**config.mk**
```make
export PLATFORM = ihp-sg13g2
export DESIGN_NAME = booth_mac_accumulator
export DESIGN_NICKNAME = d
export VERILOG_FILES = /design/src/rtl/booth_pkg.sv /design/src/rtl/mac_sat_add.sv /design/src/rtl/booth_mac_accumulator.sv
export SDC_FILE = /design/constraint.sdc
export NUM_CORES = 1
export LEC_CHECK = 0
export ABC_AREA = 1
export ABC_CLOCK_PERIOD_IN_PS = 4200
export BUFFER_PORTS_ARGS = -buffer_cell sg13g2_buf_2
export CORE_MARGIN = 35
export CORE_UTILIZATION = 55
export CTS_BUF_LIST = sg13g2_buf_16
export DETAILED_ROUTE_END_ITERATION = 10
export GPL_ROUTABILITY_DRIVEN = 0
export PLACE_DENSITY = 0.78
export SLEW_MARGIN = 20
export SYNTH_ARGS = -nofsm -noshare
export SYNTH_HDL_FRONTEND = slang
export SYNTH_SLANG_ARGS = --single-unit
```
**constraint.sdc**
```tcl
create_clock -name clk -period 4.2 [get_ports clk]
set_clock_uncertainty 0.1 [all_clocks]
set_input_delay 0.21 -clock clk [delete_from_list [all_inputs] [get_ports clk]]
set_output_delay 0.21 -clock clk [all_outputs]
set_load 0.01 [all_outputs]
```
**src/rtl/booth_pkg.sv**
```systemverilog
// Shared types and helpers for the Booth product accumulator.
package booth_pkg;

    localparam int PROD_W = 16;
    // Widest accumulator the sign-extension helper supports.
    localparam int SEXT_W = 64;

    typedef enum logic {ST_ACC, ST_DONE} mac_state_t;

    function automatic logic [SEXT_W-1:0] sext_prod(input logic [PROD_W-1:0] p);
        return {{(SEXT_W-PROD_W){p[PROD_W-1]}}, p};
    endfunction

endpackage

```
**src/rtl/mac_sat_add.sv**
```systemverilog
// Combinational signed W-bit adder with overflow flag.
// MAC_SAT_EN defined: clamp to the signed range on overflow; otherwise wrap.
module mac_sat_add
#(
    parameter int W = 32
)
(
    input  logic [W-1:0] a,
    input  logic [W-1:0] b,
    output logic [W-1:0] sum,
    output logic         ovf
);
    import booth_pkg::*;

    logic [W-1:0] raw;

    always_comb begin
        raw = a + b;
        ovf = (a[W-1] == b[W-1]) && (raw[W-1] != a[W-1]);
`ifdef MAC_SAT_EN
        sum = raw;
        if (ovf) begin
            sum = a[W-1] ? {1'b1, {(W-1){1'b0}}} : {1'b0, {(W-1){1'b1}}};
        end
`else
        sum = raw;
`endif
    end

endmodule

```
**src/rtl/booth_mac_accumulator.sv**
```systemverilog
// Accumulates signed 16-bit products into one ACC_W-bit sum per frame.
// MAC_SAT_EN selects saturating rather than wrapping accumulation.
module booth_mac_accumulator
    import booth_pkg::*;
#(
    parameter int ACC_W     = 32,
    parameter int MAX_TERMS = 256,
    parameter int CNT_W     = 9
)
(
    input  logic              clk,
    input  logic              rst,
    input  logic              clear,
    input  logic              in_valid,
    output logic              in_ready,
    input  logic [PROD_W-1:0] in_product,
    input  logic              in_last,
    output logic              out_valid,
    input  logic              out_ready,
    output logic [ACC_W-1:0]  out_acc,
    output logic [CNT_W-1:0]  out_count,
    output logic              out_ovf
);

    mac_state_t       state_q, state_d;
    logic [ACC_W-1:0] acc_q, acc_d;
    logic [CNT_W-1:0] cnt_q, cnt_d;
    logic             ovf_q, ovf_d;
    logic             out_valid_q, out_valid_d;
    logic [ACC_W-1:0] out_acc_q, out_acc_d;
    logic [CNT_W-1:0] out_count_q, out_count_d;
    logic             out_ovf_q, out_ovf_d;

    logic [ACC_W-1:0] prod_ext;
    logic [ACC_W-1:0] add_sum;
    logic             add_ovf;
    logic             in_xfer;
    logic             close;
    logic [CNT_W-1:0] cnt_inc;
    logic             ovf_next;

    assign prod_ext = ACC_W'(sext_prod(in_product));

    mac_sat_add #(.W(ACC_W)) u_add (
        .a   (acc_q),
        .b   (prod_ext),
        .sum (add_sum),
        .ovf (add_ovf)
    );

    assign in_ready  = (state_q == ST_ACC) && !rst;
    assign out_valid = out_valid_q;
    assign out_acc   = out_acc_q;
    assign out_count = out_count_q;
    assign out_ovf   = out_ovf_q;

    always_comb begin
        in_xfer  = in_valid && in_ready;
        cnt_inc  = cnt_q + CNT_W'(1);
        ovf_next = ovf_q | add_ovf;
        close    = in_xfer && (in_last || (cnt_inc == CNT_W'(MAX_TERMS)));

        state_d     = state_q;
        acc_d       = acc_q;
        cnt_d       = cnt_q;
        ovf_d       = ovf_q;
        out_valid_d = out_valid_q;
        out_acc_d   = out_acc_q;
        out_count_d = out_count_q;
        out_ovf_d   = out_ovf_q;

        // clear outranks both the input transfer and the output handshake
        if (clear) begin
            state_d     = ST_ACC;
            acc_d       = '0;
            cnt_d       = '0;
            ovf_d       = 1'b0;
            out_valid_d = 1'b0;
        end else begin
            case (state_q)
                ST_ACC: begin
                    if (close) begin
                        out_acc_d   = add_sum;
                        out_count_d = cnt_inc;
                        out_ovf_d   = ovf_next;
                        out_valid_d = 1'b1;
                        acc_d       = '0;
                        cnt_d       = '0;
                        ovf_d       = 1'b0;
                        state_d     = ST_DONE;
                    end else if (in_xfer) begin
                        acc_d = add_sum;
                        cnt_d = cnt_inc;
                        ovf_d = ovf_next;
                    end
                end
                ST_DONE: begin
                    if (out_ready) begin
                        out_valid_d = 1'b0;
                        state_d     = ST_ACC;
                    end
                end
                default: state_d = ST_ACC;
            endcase
        end
    end

    always_ff @(posedge clk or posedge rst) begin
        if (rst) begin
            state_q     <= ST_ACC;
            acc_q       <= '0;
            cnt_q       <= '0;
            ovf_q       <= 1'b0;
            out_valid_q <= 1'b0;
            out_acc_q   <= '0;
            out_count_q <= '0;
            out_ovf_q   <= 1'b0;
        end else begin
            state_q     <= state_d;
            acc_q       <= acc_d;
            cnt_q       <= cnt_d;
            ovf_q       <= ovf_d;
            out_valid_q <= out_valid_d;
            out_acc_q   <= out_acc_d;
            out_count_q <= out_count_d;
            out_ovf_q   <= out_ovf_d;
        end
    end

endmodule

```
==> results of run 1 <==
[area by class of cell]
| class | instances | share of cell area |
|---|---|---|
| Sequential cell | 86 | 0.412 |
| Multi-Input combinational cell | 406 | 0.386 |
| Timing Repair Buffer | 104 | 0.0853 |
| Clock buffer | 17 | 0.0753 |
| Inverter | 67 | 0.0370 |
| Clock inverter | 10 | 0.00532 |
[routing by layer]
layer	global-route usage	vias up
Metal2	0.149	1761
Metal3	0.0915	83
Metal4	0	2
Metal5	0	-
Metal1	-	2119
[power groups by stage]
stage | clock network (mW) | registers [mW] | logic (mW)
floorplan | 0 | 1.40 | 0.247
global placement | 0 | 1.38 | 0.430
detailed placement | 0 | 1.39 | 0.445
CTS | 0.862 | 1.38 | 0.449
global route | 0.893 | 1.39 | 0.490
finish | 0.849 | 1.38 | 0.438
[registers in the layout, indices dropped and copies added (netlist names)]
| signal | cells |
|---|---|
| state_q | 1 |
| cnt_q | 9 |
| acc_q | 32 |
| out_ovf | 1 |
| out_acc | 32 |
| out_count | 9 |
| out_valid | 1 |
| ovf_q | 1 |
[worst min path at each step]
stage / start / end / slack (ns) / cells after the start
floorplan: acc_q[8]$_DFFE_PP0P_ / acc_q[8]$_DFFE_PP0P_ / 0.18 / 2
global placement: out_acc[29]$_DFFE_PP0P_ / out_acc[29]$_DFFE_PP0P_ / 0.19 / 2
detailed placement: out_acc[28]$_DFFE_PP0P_ / out_acc[28]$_DFFE_PP0P_ / 0.19 / 2
CTS: out_ready / state_q$_DFF_PP0_ / 0.11 / 3
global route: out_ready / state_q$_DFF_PP0_ / 0.11 / 3
finish: out_ready / state_q$_DFF_PP0_ / 0.13 / 3
[kinds of logic after synthesis]
family	Yosys count	share of synthesized area
AOI/OAI and AO/OA	97	0.101
xor gates and xnor gates	53	0.0879
buffers and inverters	86	0.0678
DFF	86	0.481
muxes	19	0.0394
and+or+nand+nor	237	0.223
[worst max-delay path, stage by stage (launching register included)]
cell,delay [ns]
dfrbpq_1,0.22
nand2_1,0.13
nor3_1,0.16
nand2_1,0.14
nor3_1,0.20
nand3_1,0.14
nand2b_1,0.07
a21oi_1,0.09
nor4_1,0.36
buf_1,0.26
buf_1,0.17
buf_1,0.16
buf_1,0.17
nor2_1,0.06
a21oi_1,0.07
[per-stage QoR]
stage / std cells / setup WS (ns) / hold slack [ns] / instance area (um^2)
after CTS: 690 / 1.56 / 0.110 / 10200
final: 690 / 1.56 / 0.129 / 10200
after global placement: 663 / 1.73 / 0.188 / 9410
after floorplan: 578 / 2.16 / 0.176 / 8750
after global routing: 690 / 1.21 / 0.114 / 10200
after detailed placement: 663 / 1.56 / 0.187 / 9410
[cells in the final DEF (no fill, tap or decap)]
master and count:
dfrbpq_1 86, buf_1 39, or2_1 7, o21ai_1 63, inv_4 2, buf_2 65
nand3_1 32, a21oi_1 33, nor4_1 1, nand2b_2 1, nor2_1 47, nor3_1 5
xor2_1 27, nand2_1 97, and2_1 3, buf_16 17, mux2_1 19, inv_2 2
nand2_2 29, xnor2_1 26, a21o_1 1, nand2b_1 9, inv_1 73, nor2b_1 6
==> results.json, run 1 <==
{
  "hold_buffers": 0,
  "topRoutingLayerUsed": "Metal5",
  "areaGrowthSynthToFinish_pct": 17.0,
  "die_w_um": 196,
  "grt_max_degree": 17,
  "cts_buffers": 17,
  "worstMarginPinSlew_ns": 0.438,
  "tns_ns": 0,
  "regToRegSetupSlack_ns": 1.56,
  "max_cap_viol_count": 0,
  "yosys.area.top_type_share": 0.481,
  "netlist_top_cells_count": "nand2_1, dfrbpq_1, inv_1, o21ai_1, nor2_1",
  "cp_max_fo": 8,
  "synth_top_area_cell": "dfrbpq_1",
  "fin_crit_ns": 2.64,
  "fmax_mhz": 379,
  "worstSetupPathType": "reg -> reg",
  "r2r_end": "out_acc[7]$_DFFE_PP0P_",
  "crit_path_end_kind": "register",
  "seq_area_frac_synth": 0.481,
  "clkTransAtPathRegs_ns": 0.02,
  "startpoint_type": "register",
  "leakage_nw": 380,
  "first_iter_violations": 175,
  "grt_usage": 0.0586,
  "p_total_mw": 2.67,
  "taps": 0,
  "n_fill_cell": 742,
  "wl_metal2_um": 9120,
  "synth_area_leaders": "dfrbpq_1, nand2_1, o21ai_1",
  "outcome": "finished, violations left",
  "dieHeight_um": 196,
  "vias": 3965,
  "drc": 0,
  "postRouteAntennaNets": 0,
  "critPathArrivalTime_ns": 2.62,
  "clockRootBuffer": "buf_16",
  "r2r_start": "cnt_q[0]$_DFFE_PP0P_",
  "ff2ff_path_depth": 14,
  "cts_buffer_depth": 2,
  "core_area_mm2": 0.0152,
  "io_buffers": 65,
  "wl_per_cell_um": 24.5,
  "synth_cell_type_count": 25,
  "io_pins": 66,
  "ys_ff_latch": 86,
  "switching_power_uw": 567,
  "power_frac_comb": 0.164,
  "numClockSinks": 86,
  "synth.most_common_cell": "nand2_1",
  "antenna_found_initial": 0,
  "wl_metal3_um": 7330,
  "yosysWarnings": 1,
  "violations": "max-fanout violations",
  "setup.worst_path.end": "out_acc[7]$_DFFE_PP0P_",
  "setup_violations": 0,
  "grt_pass1_wl_um": 26300,
  "drive_gt1_frac": 0.168,
  "num_rows": 32,
  "synth_fp_nets": 600,
  "routed_wl_um": 16900,
  "multi_input_area_mm2": 0.00395,
  "internal_power_mw": 2.10,
  "startpoint": "cnt_q[0]$_DFFE_PP0P_",
  "metal4WireLength_um": 438,
  "clock_power_share": 0.319,
  "hpwl_um": 13300,
  "synthCells": 578,
  "rsz0062_at_grt": "no",
  "avgSynthCellArea_um2": 15.1,
  "cts_max_level": 4,
  "cts_resized": 0,
  "hold_class": "in -> reg",
  "slew_violations": 0,
  "register_area_mm2": 0.00421,
  "layout.nets": 704,
  "dr.pass1.iters": 4,
  "die_area_mm2": 0.0385,
  "clk-insertion-delay-late_ns": 0.21,
  "timing.final.crit_share": 0.628,
  "overflow": 0,
  "hold_viol": 0,
  "switching_share": 0.213,
  "power_frac_seq": 0.517,
  "netlist_area_mm2": 0.00875,
  "ir_drop_mv": 9.68,
  "grt_pass1_vias": 3982,
  "slew_headroom": 0.825,
  "fin_util": 0.673,
  "start_util": 0.575,
  "cp.required_ns": 4.18,
  "post-cts-setup-buffers": 0,
  "p_per_area_mw_per_mm2": 260,
  "drv_fanout": 1,
  "viasPerCell": 5.75,
  "n_antenna_cell": 0,
  "synthFlopType": "dfrbpq_1",
  "cts_tree": "done"
}
No activity file was read; power rests on OpenSTA's default activity.
==> run 2, diff against run 1 <==
- ABC_CLOCK_PERIOD_IN_PS: 4200 -> 2300
- CORE_UTILIZATION: 55 -> 53
- PLACE_DENSITY: 0.78 -> 0.79
- clock period: 4.2 -> 2.3 ns (I/O delays scaled with it)
==> results.json, run 2 (same netlist as run 1, synthesis figures left out) <==
{
  "outcome": "finished, violations left",
  "core_area_mm2": 0.0160,
  "grt_pass1_vias": 4157,
  "wl_per_cell_um": 24.2,
  "worstMarginPinSlew_ns": 0.346,
  "grt_max_degree": 17,
  "viasPerCell": 5.79,
  "crit_path_end_kind": "register",
  "cts_buffers": 17,
  "num_rows": 33,
  "antenna_found_initial": 0,
  "layout_common_cells": "nand2_1, dfrbpq_1, inv_1, buf_2",
  "setup_violations": 0,
  "hpwl_um": 13000,
  "layout.nets": 736,
  "n_antenna_cell": 0,
  "timing.final.crit_share": 0.992,
  "cp_max_fo": 3,
  "cts_max_level": 4,
  "max_cap_viol_count": 0,
  "power_frac_comb": 0.171,
  "fin_crit_ns": 2.28,
  "rsz0062_at_grt": "yes",
  "min_to": "state_q$_DFF_PP0_",
  "grt_usage": 0.0584,
  "drive_gt1_frac": 0.188,
  "leakage_nw": 420,
  "r2r_start": "acc_q[1]$_DFFE_PP0P_",
  "io_buffers": 65,
  "slew_violations": 0,
  "switching_power_mw": 1.07,
  "power_frac_seq": 0.509,
  "start_util": 0.547,
  "fin_util": 0.659,
  "cpMaxStageDelayCell": "dfrbpq_2",
  "postRouteAntennaNets": 0,
  "worstSetupPathType": "reg -> reg",
  "internal_power_mw": 3.86,
  "clk-insertion-delay-late_ns": 0.22,
  "cts_buffer_depth": 2,
  "drc": 0,
  "cts_tree": "done",
  "ff2ff_path_depth": 26,
  "taps": 0,
  "die_w_um": 199,
  "drv_fanout": 1,
  "p_per_area_mw_per_mm2": 467,
  "violations": "max-fanout violations",
  "grt_pass1_wl_um": 26700,
  "clkTransAtPathRegs_ns": 0.03,
  "ir_drop_mv": 9.21,
  "clock_power_share": 0.320,
  "clockRootBuffer": "buf_16",
  "path_buf_inv": 1,
  "n_fill_cell": 753,
  "overflow": 0,
  "hold_depth": 3,
  "fin_ws_ns": 0.0180,
  "regToRegSetupSlack_ns": 0.02,
  "holdCritStartpoint": "out_ready",
  "routed_wl_um": 17500,
  "startpoint_type": "register",
  "io_pins": 66,
  "slew_headroom": 0.862,
  "critPathArrivalTime_ns": 2.26,
  "stdcell_count": 722,
  "dpl_worst_slack_ns": -0.0151,
  "vias": 4177,
  "critical_path.most_common_cell": "nand2_2",
  "hold_buffers": 0,
  "cp.required_ns": 2.28,
  "switching_share": 0.217,
  "hold_class": "in -> reg",
  "die_area_mm2": 0.0394,
  "r2r_end": "acc_q[29]$_DFFE_PP0P_",
  "placed_cells": 666,
  "critical-path-top-delay-family": "simple AND/OR/NAND/NOR gates",
  "numClockSinks": 86,
  "tns_ns": 0,
  "worst_path_largest_cell_delay_ns": 0.19,
  "first_iter_violations": 145,
  "dieHeight_um": 199,
  "hold_viol": 0,
  "dr.pass1.iters": 4,
  "layout_commonest_cell": "nand2_1",
  "fmax_mhz": 438,
  "areaGrowthSynthToFinish_pct": 20.4
}
==> run 2: cell count changes in the layout (fill, tap and decap cells not counted) <==
cell	previous run	this run
nor3_1	5	4
inv_1	73	72
nor3_2	0	1
buf_1	39	63
nand2_1	97	88
dfrbpq_2	0	1
inv_2	2	3
dfrbpq_1	86	85
buf_2	65	72
buf_8	0	1
nand2_2	29	38
==> run 2: power by group through the flow <==
stage                     Sequential, mW  Combinational (mW)  Clock, mW
after detailed placement            2.52               0.813          0
after global routing                2.53               0.938       1.64
after floorplan                     2.56               0.451          0
after global placement              2.51               0.798          0
after CTS                           2.51               0.834       1.59
final                               2.51               0.840       1.58
==> run 2: worst max path at each step <==
stage / slack (ns) / end / cells after the start / startpoint
2_1_floorplan: 0.27 / acc_q[29]$_DFFE_PP0P_ / 26 / acc_q[1]$_DFFE_PP0P_
3_3_place_gp: 0.10 / acc_q[29]$_DFFE_PP0P_ / 26 / acc_q[1]$_DFFE_PP0P_
3_5_place_dp: -0.02 / acc_q[29]$_DFFE_PP0P_ / 26 / acc_q[1]$_DFFE_PP0P_
4_1_cts: 0.01 / acc_q[29]$_DFFE_PP0P_ / 26 / acc_q[1]$_DFFE_PP0P_
5_1_grt: -0.18 / acc_q[29]$_DFFE_PP0P_ / 28 / acc_q[1]$_DFFE_PP0P_
6_report: 0.02 / acc_q[29]$_DFFE_PP0P_ / 26 / acc_q[1]$_DFFE_PP0P_
==> run 2: final cells by class <==
type                            count  area, um^2  share of cell area
Sequential cell                    86        4210               0.400
Inverter                           67         381              0.0361
Timing Repair Buffer              136        1130               0.108
Clock buffer                       17         771              0.0731
Multi-Input combinational cell    406        3990               0.378
Clock inverter                     10        54.4             0.00516
==> run 2: metrics by stage <==
step | hold slack (ns) | instance area [um^2] | power [mW]
after floorplan | 0.160 | 8750 | 3.01
after global placement | 0.185 | 9460 | 3.31
after detailed placement | 0.186 | 9460 | 3.34
after CTS | 0.0151 | 10400 | 4.94
after global routing | 0.0133 | 10500 | 5.11
final | 0.0298 | 10500 | 4.93
==> run 2: repair_timing <==
action | in CTS | in global routing
pin swaps | 3 | 13
setup endpoints to repair | 6 | 36
setup buffers | 13 | 19
hold endpoints to repair | 0 | 0
resized for setup | 1 | 13
gates cloned | 0 | 0
==> run 2: layer usage <==
layer	GRT usage	share of wire	routed length (um)
Metal5	0	0.00029	5
Metal4	0	0.030	524
Metal3	0.0941	0.44	7680
Metal2	0.145	0.53	9280
==> run 2: worst min-delay path, cell delays in order <==
cell      delay, ns
buf_2          0.05
nor3_1         0.05
nand2b_1       0.09
